**src/rtl/pll_init_multi_if.sv**
```systemverilog
// pll_init_multi_if
// Bundles the per-channel PLL control/status signals of pll_init_multi.
//   pll_lock   : raw PLL lock inputs, asynchronous to init_clk
//   recal      : per-channel calibration restart request (level)
//   pll_rst    : PLL reset, active high
//   icpsel     : charge-pump setting, channel i at [6i+5:6i]
//   lpfres     : loop-filter resistor, channel i at [3i+2:3i]
//   lock       : channel locked
//   all_lock   : AND of lock, registered
//   fail       : sweep exhausted without lock
//   relock_cnt : saturating lock-loss count, channel i at [4i+3:4i]
// master = controller side, slave = PLL / supervisor side.
interface pll_init_multi_if #(
  parameter int unsigned CHANNELS = 2
);
  logic [CHANNELS-1:0]   pll_lock;
  logic [CHANNELS-1:0]   recal;
  logic [CHANNELS-1:0]   pll_rst;
  logic [6*CHANNELS-1:0] icpsel;
  logic [3*CHANNELS-1:0] lpfres;
  logic [CHANNELS-1:0]   lock;
  logic                  all_lock;
  logic [CHANNELS-1:0]   fail;
  logic [4*CHANNELS-1:0] relock_cnt;

  modport master (
    input  pll_lock, recal,
    output pll_rst, icpsel, lpfres, lock, all_lock, fail, relock_cnt
  );

  modport slave (
    output pll_lock, recal,
    input  pll_rst, icpsel, lpfres, lock, all_lock, fail, relock_cnt
  );
endinterface

```
**src/rtl/pll_init_multi.sv**
```systemverilog
// pll_init_multi
// Multi-channel PLL bring-up and supervision controller on the init clock.
// Each channel sweeps ICPSEL from ICP_BASE in ICP_STEP increments until its
// PLL holds lock for STABLE_CYC cycles, then supervises lock and restarts the
// sweep (from the last good setting) after LOST_CYC cycles of lock loss.
// Ports:
//   init_clk : free-running init clock, all logic on its rising edge
//   resetn   : asynchronous active-low reset
//   pll      : pll_init_multi_if.master bundle (see interface header)
module pll_init_multi #(
  parameter int unsigned CHANNELS    = 2,
  parameter int unsigned RST_CYC     = 50,
  parameter int unsigned LOCK_TO_CYC = 5000,
  parameter int unsigned STABLE_CYC  = 256,
  parameter int unsigned LOST_CYC    = 4,
  parameter int unsigned ICP_BASE    = 8,
  parameter int unsigned ICP_STEP    = 4,
  parameter int unsigned NUM_TRIES   = 8,
  parameter logic [2:0]  LPF_RES     = 3'd2
) (
  input  logic          init_clk,
  input  logic          resetn,
  pll_init_multi_if.master pll
);

  localparam int unsigned MAX_A  = (RST_CYC > LOCK_TO_CYC) ? RST_CYC : LOCK_TO_CYC;
  localparam int unsigned MAX_B  = (STABLE_CYC > LOST_CYC) ? STABLE_CYC : LOST_CYC;
  localparam int unsigned MAX_C  = (MAX_A > MAX_B) ? MAX_A : MAX_B;
  localparam int unsigned CNT_W  = $clog2(MAX_C + 1);
  // The WAIT cycle that first sees lk_s is the first stable cycle, so STABLE
  // itself only has to count the remaining STABLE_CYC-1 cycles.
  localparam int unsigned STABLE_LAST = (STABLE_CYC > 1) ? STABLE_CYC - 2 : 0;

  typedef enum logic [2:0] {
    S_HOLD,
    S_WAIT,
    S_STABLE,
    S_NEXT,
    S_LOCKED,
    S_FAIL
  } state_e;

  function automatic logic [5:0] icp_of(input logic [3:0] k);
    int unsigned v;
    v = ICP_BASE + 32'(k) * ICP_STEP;
    return (v > 63) ? 6'd63 : v[5:0];
  endfunction

  logic [CHANNELS-1:0]   rst_v;
  logic [CHANNELS-1:0]   lock_v;
  logic [CHANNELS-1:0]   fail_v;
  logic [6*CHANNELS-1:0] icp_v;
  logic [4*CHANNELS-1:0] relock_v;
  logic                  all_lock_q;

  for (genvar c = 0; c < CHANNELS; c++) begin : g_ch
    state_e           state_q, state_d;
    logic [CNT_W-1:0] cnt_q, cnt_d;
    logic [3:0]       k_q, k_d;
    logic [3:0]       relock_q, relock_d;
    logic [5:0]       icp_q;
    logic [1:0]       sync_q;
    logic             lk_s;

    assign lk_s = sync_q[1];

    always_ff @(posedge init_clk or negedge resetn) begin
      if (!resetn) begin
        state_q  <= S_HOLD;
        cnt_q    <= '0;
        k_q      <= '0;
        relock_q <= '0;
        icp_q    <= icp_of(4'd0);
        sync_q   <= '0;
      end else begin
        state_q  <= state_d;
        cnt_q    <= cnt_d;
        k_q      <= k_d;
        relock_q <= relock_d;
        icp_q    <= icp_of(k_d);
        sync_q   <= {sync_q[0], pll.pll_lock[c]};
      end
    end

    always_comb begin
      state_d  = state_q;
      cnt_d    = cnt_q + CNT_W'(1);
      k_d      = k_q;
      relock_d = relock_q;
      if (pll.recal[c]) begin
        state_d = S_HOLD;
        cnt_d   = '0;
        k_d     = '0;
      end else begin
        case (state_q)
          S_HOLD: begin
            if (cnt_q == CNT_W'(RST_CYC - 1)) begin
              state_d = S_WAIT;
              cnt_d   = '0;
            end
          end
          S_WAIT: begin
            if (lk_s) begin
              state_d = S_STABLE;
              cnt_d   = '0;
            end else if (cnt_q == CNT_W'(LOCK_TO_CYC - 1)) begin
              state_d = S_NEXT;
              cnt_d   = '0;
            end
          end
          S_STABLE: begin
            if (!lk_s) begin
              state_d = S_NEXT;
              cnt_d   = '0;
            end else if (cnt_q == CNT_W'(STABLE_LAST)) begin
              state_d = S_LOCKED;
              cnt_d   = '0;
            end
          end
          S_NEXT: begin
            cnt_d = '0;
            if (k_q == 4'(NUM_TRIES - 1)) begin
              state_d = S_FAIL;
            end else begin
              k_d     = k_q + 4'd1;
              state_d = S_HOLD;
            end
          end
          S_LOCKED: begin
            // cnt is the unlock run length; any synced lock clears it.
            if (lk_s) begin
              cnt_d = '0;
            end else if (cnt_q == CNT_W'(LOST_CYC - 1)) begin
              state_d = S_HOLD;
              cnt_d   = '0;
              if (relock_q != 4'hF) relock_d = relock_q + 4'd1;
            end
          end
          S_FAIL: cnt_d = '0;
          default: begin
            state_d = S_HOLD;
            cnt_d   = '0;
          end
        endcase
      end
    end

    assign rst_v[c]         = (state_q == S_HOLD) || (state_q == S_FAIL);
    assign lock_v[c]        = (state_q == S_LOCKED);
    assign fail_v[c]        = (state_q == S_FAIL);
    assign icp_v[6*c +: 6]  = icp_q;
    assign relock_v[4*c +: 4] = relock_q;
  end

  always_ff @(posedge init_clk or negedge resetn) begin
    if (!resetn) all_lock_q <= 1'b0;
    else         all_lock_q <= &lock_v;
  end

  assign pll.pll_rst    = rst_v;
  assign pll.lock       = lock_v;
  assign pll.fail       = fail_v;
  assign pll.icpsel     = icp_v;
  assign pll.relock_cnt = relock_v;
  assign pll.lpfres     = {CHANNELS{LPF_RES}};
  assign pll.all_lock   = all_lock_q;

endmodule

```
**src/flat_wrapper.sv**
```systemverilog
// flat-port wrapper written by rule: the top's interface ports become plain ports
module pll_init_multi_flat 
#(
  parameter int unsigned CHANNELS    = 2,
  parameter int unsigned RST_CYC     = 50,
  parameter int unsigned LOCK_TO_CYC = 5000,
  parameter int unsigned STABLE_CYC  = 256,
  parameter int unsigned LOST_CYC    = 4,
  parameter int unsigned ICP_BASE    = 8,
  parameter int unsigned ICP_STEP    = 4,
  parameter int unsigned NUM_TRIES   = 8,
  parameter logic [2:0]  LPF_RES     = 3'd2
)
  (init_clk, resetn, pll_pll_lock, pll_recal, pll_pll_rst, pll_icpsel, pll_lpfres, pll_lock, pll_all_lock, pll_fail, pll_relock_cnt);
  pll_init_multi_if #(.CHANNELS(CHANNELS)) pll_i ();
  input  logic init_clk;
  input  logic resetn;
  input wire logic [$bits(pll_i.pll_lock)-1:0] pll_pll_lock;
  input wire logic [$bits(pll_i.recal)-1:0] pll_recal;
  output wire logic [$bits(pll_i.pll_rst)-1:0] pll_pll_rst;
  output wire logic [$bits(pll_i.icpsel)-1:0] pll_icpsel;
  output wire logic [$bits(pll_i.lpfres)-1:0] pll_lpfres;
  output wire logic [$bits(pll_i.lock)-1:0] pll_lock;
  output wire logic [$bits(pll_i.all_lock)-1:0] pll_all_lock;
  output wire logic [$bits(pll_i.fail)-1:0] pll_fail;
  output wire logic [$bits(pll_i.relock_cnt)-1:0] pll_relock_cnt;
  assign pll_i.pll_lock = pll_pll_lock;
  assign pll_i.recal = pll_recal;
  assign pll_pll_rst = pll_i.pll_rst;
  assign pll_icpsel = pll_i.icpsel;
  assign pll_lpfres = pll_i.lpfres;
  assign pll_lock = pll_i.lock;
  assign pll_all_lock = pll_i.all_lock;
  assign pll_fail = pll_i.fail;
  assign pll_relock_cnt = pll_i.relock_cnt;
  pll_init_multi #(.CHANNELS(CHANNELS), .RST_CYC(RST_CYC), .LOCK_TO_CYC(LOCK_TO_CYC), .STABLE_CYC(STABLE_CYC), .LOST_CYC(LOST_CYC), .ICP_BASE(ICP_BASE), .ICP_STEP(ICP_STEP), .NUM_TRIES(NUM_TRIES), .LPF_RES(LPF_RES)) u_core (.init_clk(init_clk), .resetn(resetn), .pll(pll_i));
endmodule
```
**config.mk**
```make
export PLATFORM = ihp-sg13g2
export DESIGN_NAME = pll_init_multi_flat
export DESIGN_NICKNAME = d
export VERILOG_FILES = /design/src/rtl/pll_init_multi_if.sv /design/src/rtl/pll_init_multi.sv /design/src/flat_wrapper.sv
export SDC_FILE = /design/constraint.sdc
export NUM_CORES = 1
export LEC_CHECK = 0
export BUFFER_PORTS_ARGS = -buffer_cell sg13g2_buf_2
export CAP_MARGIN = 20
export CORE_UTILIZATION = 38
export DETAILED_ROUTE_END_ITERATION = 8
export GPL_TIMING_DRIVEN = 0
export HOLD_SLACK_MARGIN = 0.03
export PLACE_DENSITY = 0.62
export SLEW_MARGIN = 20
export SYNTH_ARGS = -nofsm -noshare
export SYNTH_HDL_FRONTEND = slang
export SYNTH_SLANG_ARGS = --single-unit
```
**constraint.sdc**
```tcl
create_clock -name init_clk -period 2 [get_ports init_clk]
set_input_delay 0.1 -clock init_clk [delete_from_list [all_inputs] [get_ports init_clk]]
set_output_delay 0.1 -clock init_clk [all_outputs]
set_load 0.03 [all_outputs]
```
==> key figures, run 1 <==
Synthesis
  – Synth Cell Area: 6010 sq um
  – #FFs+latches synth: 63
  – Cells after Synth: 368
  – Post-synth top area cell: dfrbpq_1
  – Post-synth top cells: dfrbpq_1, nand2_1, nor2_1
  – Synthesis Warnings: 1
  – Avg Cell Area, Syn: 16.3 sq um
  – Register area share after synthesis: 0.514
  – Most common cell in the netlist: dfrbpq_1
  – Yosys top cell area share: 0.514
  – Prevailing post-synth register cell: dfrbpq_1
  – Number of library cell types mapped by synthesis: 35
  – Top cells by area, synth: dfrbpq_1, nand2_1, nor2_1, a21oi_1, xor2_1

Timing
  – Worst slew margin: 0.857
  – Setup TNS: 0 ps
  – Tcrit/Tclk final: 0.689
  – FMAX: 0.726 GHz
  – Final slew viol count: 0
  – Final hold vios: 0
  – Setup-failing EPs final: 0
  – Hold slack: 102 ps
  – Min cycle time layout: 1380 ps
  – Max-fanout violation count: 1
  – Least-Margin Pin Slew: 359 ps
  – RSZ-0062 raised after global routing: no
  – Setup Skew: 2.97 ps

Die
  – CORE AREA: 15200 sq um
  – Row count: 32
  – Die width: 161 microns
  – Die Y-Extent: 161 microns
  – Ports: 39
  – Initial core utilization: 0.396
  – Die Area: 25800 sq um
  – Tap cell count: 0

Detailed routing
  – TritonRoute pass-1 iters: 4
  – Drt drc: 0
  – Metal4 WL post-DR: 157 microns
  – Vias/cell: 6.03
  – Avg WL per Cell: 22.7 microns
  – Vias: 2679
  – Initial DRC Count: 161
  – Routed WL: 10100 microns
  – Routed Antenna Nets: 0
  – WL Metal2: 5160 microns
  – DR WL Metal3: 4750 microns

Critical path
  – Kind of critical path: reg -> reg
  – Worst setup SP type: flop
  – Critical path launch point: u_core.g_ch[0].cnt_q[0]$_DFF_PN0_
  – Crit path required time: 2210 ps
  – Reg-to-Reg End: u_core.g_ch[0].relock_q[2]$_DFFE_PN0P_
  – Reg2reg path depth: 6
  – CP arrival: 1590 ps
  – Worst R2R Start: u_core.g_ch[0].cnt_q[0]$_DFF_PN0_
  – Setup slack, reg-to-reg: 620 ps
  – Worst-path maximum fanout: 7
  – Critical path endpoint category: flop

Finish
  – Share of post-route cells with drive strength above 1: 0.137
  – Final net count: 451
  – Area delta synth->final: 15.2%
  – Fillers: 927
  – Final Cell Area: 6920 sq um
  – Final Util: 0.457
  – Register area: 3090 sq um
  – Multi-input logic area: 2670 sq um
  – Diode count: 0

Outcome
  – Status: complete, but fails checks
  – Failing checks: max-fanout violations

Place
  – IO buf count: 32
  – Area of placed instances: 6460 sq um
  – Detail Placement HPWL: 7640 microns
  – Gpl congestion: 0.514

GRT
  – Total grt overflow: 0
  – First-pass GRT wire length: 16800 microns
  – Layer with the highest usage: Metal2
  – Antenna violations before repair: 0
  – Vias in the first global route: 2794
  – GR Util Metal4: 0
  – Largest net degree at the start of global routing: 17
  – GRT Total Usage: 0.0564
  – Metal3 Usage GRT: 0.0917
  – Metal2 usage: 0.139

Clock network
  – Sink Count: 63
  – Clock transition at the registers of the reported paths: 30 ps
  – CTS tree: done
  – CTS Buf Count: 17
  – Later-pin clock latency in the skew report: 330 ps
  – Clock H-tree levels: 4
  – CTS root buf: buf_4
  – Clock Path Buffers: 2

Pwr
  – Pwr Density: 412 nW/um^2
  – P_leak: 546 nW
  – Worst VDD drop: 20.2 mV

Worst hold path
  – Worst min path class: in -> async

Run
  – Maxcap violations: 0
==> timing repair <==
action,in CTS,in global routing
hold endpoints to repair,6,0
hold buffers,4,0
resized for setup,0,0
setup buffers,0,0
==> worst max path at each step <==
stage,to,cells after the start,slack (ps)
floorplan,u_core.g_ch[0].relock_q[2]$_DFFE_PN0P_,6,710
global placement,u_core.g_ch[0].relock_q[2]$_DFFE_PN0P_,6,650
detailed placement,u_core.g_ch[0].relock_q[2]$_DFFE_PN0P_,6,640
CTS,u_core.g_ch[0].relock_q[2]$_DFFE_PN0P_,6,620
global route,u_core.g_ch[1].cnt_q[12]$_DFF_PN0_,5,470
finish,u_core.g_ch[0].relock_q[2]$_DFFE_PN0P_,6,620
==> flip-flops by register name, indices dropped and copies added, names as in the netlist <==
name,cells
u_core.g_ch.cnt_q,26
u_core.g_ch.icp_q,10
u_core.g_ch.k_q,8
u_core.g_ch.relock_q,8
u_core.g_ch.state_q,6
u_core.g_ch.sync_q,4
u_core.pll.all_lock,1
==> cell families (layout without fill, tap and decap cells) <==
family / count (synthesis) / count (layout) / synth area share
compound gates: 49 / 49 / 0.0807
xor+xnor: 31 / 31 / 0.0749
buf+inv: 33 / 105 / 0.0396
flops: 63 / 63 / 0.514
mux: 2 / 2 / 0.00604
other cells: 2 / 6 / 0.00242
simple gates: 188 / 188 / 0.282
==> layer usage <==
metal	vias to the layer above	part of all wire
Metal5	-	0
Metal4	0	0.016
Metal3	39	0.47
Metal2	1208	0.51
Metal1	1432	-
==> worst max-delay path: stages (launching register included) <==
cell and delay [ps]:
dfrbpq_1 250, nand2_1 120, nor4_1 210, nand3_1 210
nor2_1 230, nand3_1 140, xnor2_1 110
==> power by group <==
part / internal, mW / switching, mW
registers: 1.73 / 0.0141
clock network: 0.603 / 0.344
logic: 0.0665 / 0.0945
total: 2.40 / 0.453
==> placed cells by master, fill, tap and decap left out, drive strengths merged, types with 8 or more instances in the layout <==
cell type  synthesis  layout
a21o               8       8
xor2              16      16
nand2             37      37
nand2b            13      13
inv               16      17
xnor2             15      15
nor2b             16      16
o21ai             12      12
and2              20      20
dfrbpq            63      63
nor3              16      16
nand4             12      12
buf               17      84
nand3             19      19
a21oi             26      26
nor2              35      35
==> cell type report <==
cell class | count | area share
multi-input combinational | 270 | 0.386
sequential | 63 | 0.446
inverter | 16 | 0.0126
timing repair buffer | 54 | 0.0703
clock inverter | 1 | 0.000787
tie | 6 | 0.00629
buffer | 17 | 0.0218
clock buffer | 17 | 0.0566
==> stage by stage <==
stage | instances | setup WS, ps | power, mW
final | 444 | 622 | 2.85
after global placement | 404 | 652 | 1.91
after global routing | 444 | 472 | 2.95
after floorplan | 372 | 715 | 1.86
after CTS | 444 | 620 | 2.87
after detailed placement | 422 | 638 | 1.92
Power figures use the tool's default switching activity.
==> run 2: changes to the inputs <==
--- a/config.mk
+++ b/config.mk
@@ -5,6 +5,7 @@
 export SDC_FILE = /design/constraint.sdc
 export NUM_CORES = 1
 export LEC_CHECK = 0
+export ABC_AREA = 1
 export BUFFER_PORTS_ARGS = -buffer_cell sg13g2_buf_2
 export CAP_MARGIN = 20
 export CORE_UTILIZATION = 38
==> constraint.sdc (replaced) <==
create_clock -name init_clk -period 1.4 [get_ports init_clk]
set_input_delay 0.07 -clock init_clk [delete_from_list [all_inputs] [get_ports init_clk]]
set_output_delay 0.07 -clock init_clk [all_outputs]
set_load 0.03 [all_outputs]
==> run 2 against run 1 <==
Compared with the run above:
- the run still ends with max-fanout violations unresolved
- final cell count increased by 12%
- worst setup slack got worse by 450 ps
- combinational power decreased by 39%
- hold slack better by 83 ps
- die area rose by 1.0%
- design area grew 0.79%
- synthesized cell count increased by 16%
- count of clock-buffer cells in the layout unchanged
- non-clock buffer count is 12 lower
- critical endpoint is now u_core.g_ch[1].cnt_q[4]$_DFF_PN0_
- largest power group unchanged
- highest routed layer unchanged
==> key figures, run 2 <==
Clock network
  – Clock transition at the registers of the reported paths: 30 ps (about the same)
  – CTS tree: done
  – CTS Buf Count: 17 (unchanged)
  – Later-pin clock latency in the skew report: 330 ps (about the same)
  – Setup Buffers After CTS: 0 (unchanged)
  – Clock Path Buffers: 2 (unchanged)
  – CTS root buf: buf_4
  – Sink Count: 63 (unchanged)
  – Clock H-tree levels: 4 (unchanged)

Finish
  – Max reg flops: 26 (unchanged)
  – Commonest non-fill, non-tap cell in the layout: nand2_1
  – Diode count: 0 (unchanged)
  – Multi-input logic area: 2560 sq um (-4.1%)
  – Most frequent cells in the layout: nand2_1, nor2_1, dfrbpq_1, inv_1, buf_2
  – Share of post-route cells with drive strength above 1: 0.183 (+0.0457)
  – Register area: 3090 sq um (unchanged)
  – Final net count: 504 (+12%)
  – Area delta synth->final: 14.6%
  – Post-route insts no fill: 497 (+12%)
  – Biggest regs: u_core.g_ch.cnt_q (26), u_core.g_ch.icp_q (10)
  – Fillers: 980 (+5.7%)
  – Largest register by flop count: u_core.g_ch.cnt_q

Timing
  – Setup-failing EPs final: 0 (unchanged)
  – Worst slew margin: 0.885 (+0.0287)
  – Min cycle time layout: 1230 ps (-148 ps)
  – FMAX: 0.813 GHz (+12%)
  – Hold slack: 184 ps (+82.7 ps)
  – RSZ-0062 raised after global routing: no
  – Least-Margin Pin Slew: 288 ps (-71.9 ps)
  – Final slew viol count: 0 (unchanged)
  – Max-fanout violation count: 1 (unchanged)
  – Setup TNS: 0 ps (unchanged)
  – Final hold vios: 0 (unchanged)
  – Tcrit/Tclk final: 0.879 (+0.190)
  – Setup Skew: 7.14 ps (+4.17 ps)

GRT
  – GRT Total Usage: 0.0558 (-0.000651)
  – Vias in the first global route: 2928 (+4.8%)
  – Largest net degree at the start of global routing: 17 (unchanged)
  – Metal3 Usage GRT: 0.0872 (-0.00450)
  – Layer with the highest usage: Metal2
  – Total grt overflow: 0 (unchanged)
  – Metal2 usage: 0.141 (+0.00172)
  – First-pass GRT wire length: 17000 microns (+1.2%)
  – Antenna violations before repair: 0 (unchanged)
  – GR Util Metal4: 0.00104 (+0.00104)

Pwr
  – Pwr Density: 558 nW/um^2 (+35%)
  – Worst VDD drop: 7.88 mV (-61%)
  – P_leak: 576 nW (+5.4%)

Critical path
  – Worst-path maximum fanout: 7 (unchanged)
  – CP arrival: 1420 ps (-170 ps)
  – Crit path required time: 1590 ps (-620 ps)
  – Kind of critical path: reg -> reg
  – Critical path endpoint category: flop
  – Worst setup SP type: flop

Detailed routing
  – Avg WL per Cell: 19.9 microns (-12%)
  – Drt drc: 0 (unchanged)
  – Routed Antenna Nets: 0 (unchanged)
  – Vias/cell: 5.60 (-7.1%)
  – Initial DRC Count: 147 (-8.7%)
  – Vias: 2785 (+4.0%)
  – Routed WL: 9890 microns (-1.7%)
  – TritonRoute pass-1 iters: 4 (unchanged)

Place
  – Detail Placement HPWL: 7770 microns (+1.7%)
  – IO buf count: 32 (unchanged)
  – Placed Cells incl. Taps: 475 (+13%)
  – Gpl congestion: 0.488 (-5.0%)

Synthesis
  – Number of library cell types mapped by synthesis: 29 (-17%)
  – Avg Cell Area, Syn: 14.3 sq um (-12%)
  – Register area share after synthesis: 0.507 (-0.00675)
  – Prevailing post-synth register cell: dfrbpq_1
  – Most common cell in the netlist: nand2_1
  – Synth Cell Area: 6090 sq um (+1.3%)
  – Post-synth top cells: nand2_1, nor2_1, dfrbpq_1
  – Cells after Synth: 426 (+16%)
  – #FFs+latches synth: 63 (unchanged)
  – Top cells by area, synth: dfrbpq_1, nand2_1, nor2_1, inv_1, nor3_1
  – Post-synth top area cell: dfrbpq_1
  – Yosys top cell area share: 0.507 (-0.00675)
  – Synthesis Warnings: 1 (unchanged)

Die
  – Die Y-Extent: 162 microns (+0.52%)
  – CORE AREA: 15700 sq um (+3.9%)
  – Tap cell count: 0 (unchanged)
  – Initial core utilization: 0.386 (-0.00986)
  – Ports: 39 (unchanged)
  – Row count: 33 (+3.1%)
  – Die width: 162 microns (+0.52%)
  – Die Area: 26100 sq um (+1.0%)

Outcome
  – Failing checks: max-fanout violations
  – Status: complete, but fails checks

Run
  – Maxcap violations: 0 (unchanged)

Worst hold path
  – Worst min path class: in -> async
## run 2: per-layer routing
metal / vias to the layer above / routed length [microns]
Metal4: 0 / 194
Metal2: 1220 / 5370
Metal1: 1529 / -
Metal5: - / 0
Metal3: 36 / 4330
## run 2: cells by family after synthesis
logic type             Yosys count  share of synthesized area
XOR/XNOR                         7                     0.0167
other                            2                    0.00239
AO/OA/AOI/OAI                   28                     0.0432
buffers and inverters           74                     0.0722
flip-flops                      63                      0.507
AND/OR/NAND/NOR                252                      0.358
## run 2: where the power goes
group	internal (mW)	switching [mW]
Sequential	2.44	0.00778
Clock	0.861	0.487
Combinational	0.0294	0.0692
Total	3.33	0.564
## run 2: path summary, 6_finish.rpt
check / to / slack (ps) / from / cells past startpoint
max: u_core.g_ch[1].cnt_q[4]$_DFF_PN0_ / 170 / u_core.g_ch[1].state_q[1]$_DFFE_PN0P_ / 6
min: u_core.g_ch[1].cnt_q[6]$_DFF_PN0_ / 180 / resetn / 3
max reg2reg: u_core.g_ch[1].cnt_q[4]$_DFF_PN0_ / 170 / u_core.g_ch[1].state_q[1]$_DFFE_PN0P_ / 6
min reg2reg: u_core.g_ch[0].sync_q[1]$_DFF_PN0_ / 200 / u_core.g_ch[0].sync_q[0]$_DFF_PN0_ / 0
max in group asynchronous: u_core.g_ch[1].relock_q[3]$_DFFE_PN0P_ / 740 / resetn / 5
min in group init_clk: u_core.g_ch[0].sync_q[1]$_DFF_PN0_ / 200 / u_core.g_ch[0].sync_q[0]$_DFF_PN0_ / 0
## run 2: repair_timing
action                                  CTS  global route
hold buffers                              4             0
gates resized for setup                   0             1
endpoints found under the hold margin    15             0
endpoints found under the setup margin    0             2
## run 2: cell type report
type / count / area share
plain buffers: 10 / 0.0104
clock buffers: 17 / 0.0562
clock inverters: 1 / 0.000781
inverters: 64 / 0.0526
multi-input cells: 287 / 0.367
flip-flops and latches: 63 / 0.443
tie cells: 6 / 0.00625
repair buffers: 49 / 0.0645
## run 2: stage by stage
stage | setup slack, ps | area, sq um | power, mW | utilization
CTS | 155 | 6960 | 3.94 | 0.442
global route | 28.9 | 6970 | 4.02 | 0.443
floorplan | 224 | 6110 | 2.51 | -
detailed placement | 162 | 6500 | 2.56 | 0.413
finish | 170 | 6970 | 3.89 | 0.443
global placement | 193 | 6400 | 2.55 | 0.407
## run 2: critical path: stages, from the launching register on
cell      delay (ps)
dfrbpq_1         260
inv_1             80
nor4_1           270
nand2_1          150
nand2_1           90
o21ai_1          130
nor3_1           100
==> run 3: changes to the inputs <==
--- a/config.mk
+++ b/config.mk
@@ -5,7 +5,6 @@
 export SDC_FILE = /design/constraint.sdc
 export NUM_CORES = 1
 export LEC_CHECK = 0
-export ABC_AREA = 1
 export BUFFER_PORTS_ARGS = -buffer_cell sg13g2_buf_2
 export CAP_MARGIN = 20
 export CORE_UTILIZATION = 38
==> constraint.sdc (replaced) <==
create_clock -name init_clk -period 1.4 [get_ports init_clk]
set_input_delay 0.07 -clock init_clk [delete_from_list [all_inputs] [get_ports init_clk]]
set_output_delay 0.07 -clock init_clk [all_outputs]
set_load 0.05 [all_outputs]
==> run 3 against run 2 <==
Compared with the run above:
- core utilization rose by 1.9 points
- the run still ends with max-fanout violations unresolved
- hold slack improved by 7.9 ps
- sequential share of layout area is 0.13 points lower
- first-iteration DRC count shrank 22%
- sequential cell count unchanged
==> key figures, run 3 (synthesis results as in run 1) <==
Outcome
  – Status: complete, but fails checks
  – Failing checks: max-fanout violations

Worst hold path
  – Hold Path End: u_core.g_ch[0].sync_q[1]$_DFF_PN0_
  – Hold Path Stages: 0
  – Hold Crit Start: u_core.g_ch[0].sync_q[0]$_DFF_PN0_
  – Worst min path class: reg -> reg

Critical path
  – CP arrival: 1520 ps (+100 ps)
  – Critical path launch point: u_core.g_ch[1].cnt_q[4]$_DFF_PN0_
  – Worst path cell trace: nand4_1, nor3_2, a21o_2, nand4_1, buf_1, nand2b_1, a21oi_1
  – Worst Path Buf+Inv: 1 (unchanged)
  – Worst-path maximum fanout: 5 (-2)
  – Most used cell, CP: nand4_1
  – Slowest-stage cell, CP: nand4_1
  – Crit-path leading delay family: simple AND/OR/NAND/NOR gates
  – Setup slack, reg-to-reg: 90 ps (-80 ps)
  – Reg2reg path depth: 7 (+1)
  – Crit path required time: 1610 ps (+20 ps)
  – CP peak stage delay: 260 ps (about the same)
  – Kind of critical path: reg -> reg
  – CP Depth: 7 (+1)
  – Worst R2R Start: u_core.g_ch[1].cnt_q[4]$_DFF_PN0_
  – Reg-to-Reg End: u_core.g_ch[1].state_q[0]$_DFFE_PN0P_
  – Worst setup SP type: flop
  – Critical path endpoint category: flop

Finish
  – Area delta synth->final: 16.4%
  – Diode count: 0 (unchanged)
  – Fillers: 897 (-8.5%)
  – Commonest non-fill, non-tap cell in the layout: dfrbpq_1
  – Max reg flops: 26 (unchanged)
  – Final Util: 0.461 (+0.0187)
  – Share of post-route cells with drive strength above 1: 0.161 (-0.0217)
  – Final Cell Area: 6990 sq um (+0.29%)
  – Biggest regs: u_core.g_ch.cnt_q (26), u_core.g_ch.icp_q (10)
  – Final net count: 453 (-10%)
  – Post-route insts no fill: 446 (-10%)
  – Largest register by flop count: u_core.g_ch.cnt_q
  – Most frequent cells in the layout: dfrbpq_1, nand2_1, buf_2, buf_1, nor2_1

Detailed routing
  – Avg WL per Cell: 22.4 microns (+13%)
  – Drt drc: 0 (unchanged)
  – TritonRoute pass-1 iters: 5 (+1)
  – Routed WL: 10000 microns (+1.2%)
  – Vias/cell: 5.99 (+6.9%)
  – Initial DRC Count: 114 (-22%)
  – Routed Antenna Nets: 0 (unchanged)
  – Vias: 2672 (-4.1%)

Die
  – CORE AREA: 15200 sq um (-3.8%)
  – Ports: 39 (unchanged)
  – Row count: 32 (-3.0%)
  – Die Y-Extent: 161 microns (-0.52%)
  – Die width: 161 microns (-0.52%)
  – Tap cell count: 0 (unchanged)
  – Initial core utilization: 0.396 (+0.00986)
  – Die Area: 25800 sq um (-1.0%)

Timing
  – Setup Skew: 5.51 ps (-1.63 ps)
  – RSZ-0062 raised after global routing: yes
  – Hold slack: 192 ps (+7.93 ps)
  – Min cycle time layout: 1310 ps (+78.7 ps)
  – PnR worst setup slack: 91.0 ps (-78.7 ps)
  – Least-Margin Pin Slew: 301 ps (+13.5 ps)
  – Worst slew margin: 0.880 (-0.00539)
  – Tcrit/Tclk final: 0.935 (+0.0562)
  – Final hold vios: 0 (unchanged)
  – FMAX: 0.764 GHz (-6.0%)
  – Final slew viol count: 0 (unchanged)
  – Max-fanout violation count: 1 (unchanged)
  – Setup-failing EPs final: 0 (unchanged)

GRT
  – GRT Total Usage: 0.0559 (+0.0000780)
  – First-pass GRT wire length: 16600 microns (-2.3%)
  – Vias in the first global route: 2801 (-4.3%)
  – Largest net degree at the start of global routing: 17 (unchanged)
  – Antenna violations before repair: 0 (unchanged)
  – Total grt overflow: 0 (unchanged)

Clock network
  – Clock transition at the registers of the reported paths: 30 ps (about the same)
  – Clock Path Buffers: 2 (unchanged)
  – Later-pin clock latency in the skew report: 330 ps (about the same)
  – Sink Count: 63 (unchanged)
  – Clock H-tree levels: 4 (unchanged)
  – CTS root buf: buf_4
  – CTS tree: done
  – CTS Buf Count: 17 (unchanged)

Place
  – Area of placed instances: 6450 sq um (-0.73%)
  – DP Worst Slack: 37.6 ps (-124 ps)
  – Detail Placement HPWL: 7590 microns (-2.3%)
  – IO buf count: 32 (unchanged)
  – Placed Cells incl. Taps: 421 (-11%)
  – Gpl congestion: 0.518 (+6.1%)

Pwr
  – Pwr Density: 586 nW/um^2 (+4.9%)
  – Worst VDD drop: 9.60 mV (+22%)
  – P_leak: 547 nW (-5.0%)

Run
  – Maxcap violations: 0 (unchanged)
run 3: cell count changes in the layout (fill, tap and decap cells not counted), sizes merged, moves of 6 or more:
cell	change
nand2	-39
nor3	-15
a21o	+7
nor2	-44
xor2	+14
and2	+17
a21oi	+13
xnor2	+10
buf	+14
nand2b	+6
inv	-48
nand3	-7
run 3: metal layers:
metal / part of all wire / GRT usage / wire, microns / vias up
Metal1: - / - / - / 1431
Metal2: 0.50 / 0.128 / 4980 / 1203
Metal3: 0.49 / 0.0981 / 4880 / 38
Metal4: 0.014 / 0 / 144 / 0
Metal5: 0 / 0 / 0 / -
run 3: where the power goes:
group,total (mW),internal [mW],switching (mW)
clock network,1.36,0.861,0.495
logic,0.252,0.101,0.150
registers,2.49,2.47,0.0199
run 3: what timing repair did:
action	CTS	global route
setup endpoints to repair	0	24
endpoints found under the hold margin	9	0
hold buffers	4	0
setup buffers	0	3
resized for setup	0	10
run 3: how the worst max path moves through the flow:
stage,end
after global placement,u_core.g_ch[0].relock_q[2]$_DFFE_PN0P_
after global routing,u_core.g_ch[1].state_q[0]$_DFFE_PN0P_
final,u_core.g_ch[1].state_q[0]$_DFFE_PN0P_
after CTS,u_core.g_ch[0].relock_q[2]$_DFFE_PN0P_
after detailed placement,u_core.g_ch[0].relock_q[2]$_DFFE_PN0P_
after floorplan,u_core.g_ch[0].relock_q[2]$_DFFE_PN0P_
run 3: cell type report:
type / instances / area, sq um / area share
plain buffers: 17 / 151 / 0.0215
clock buffers: 17 / 392 / 0.0560
clock inverters: 1 / 5.44 / 0.000778
inverters: 16 / 87.1 / 0.0125
multi-input cells: 270 / 2730 / 0.390
flip-flops and latches: 63 / 3090 / 0.441
tie cells: 6 / 43.5 / 0.00623
repair buffers: 56 / 503 / 0.0719
run 3: stage by stage:
stage | setup TNS (ps) | total power, mW
2_1_floorplan | 0 | 2.67
3_3_place_gp | 0 | 2.73
3_5_place_dp | 0 | 2.75
4_1_cts | 0 | 4.12
5_1_grt | -65.7 | 4.24
6_report | 0 | 4.10
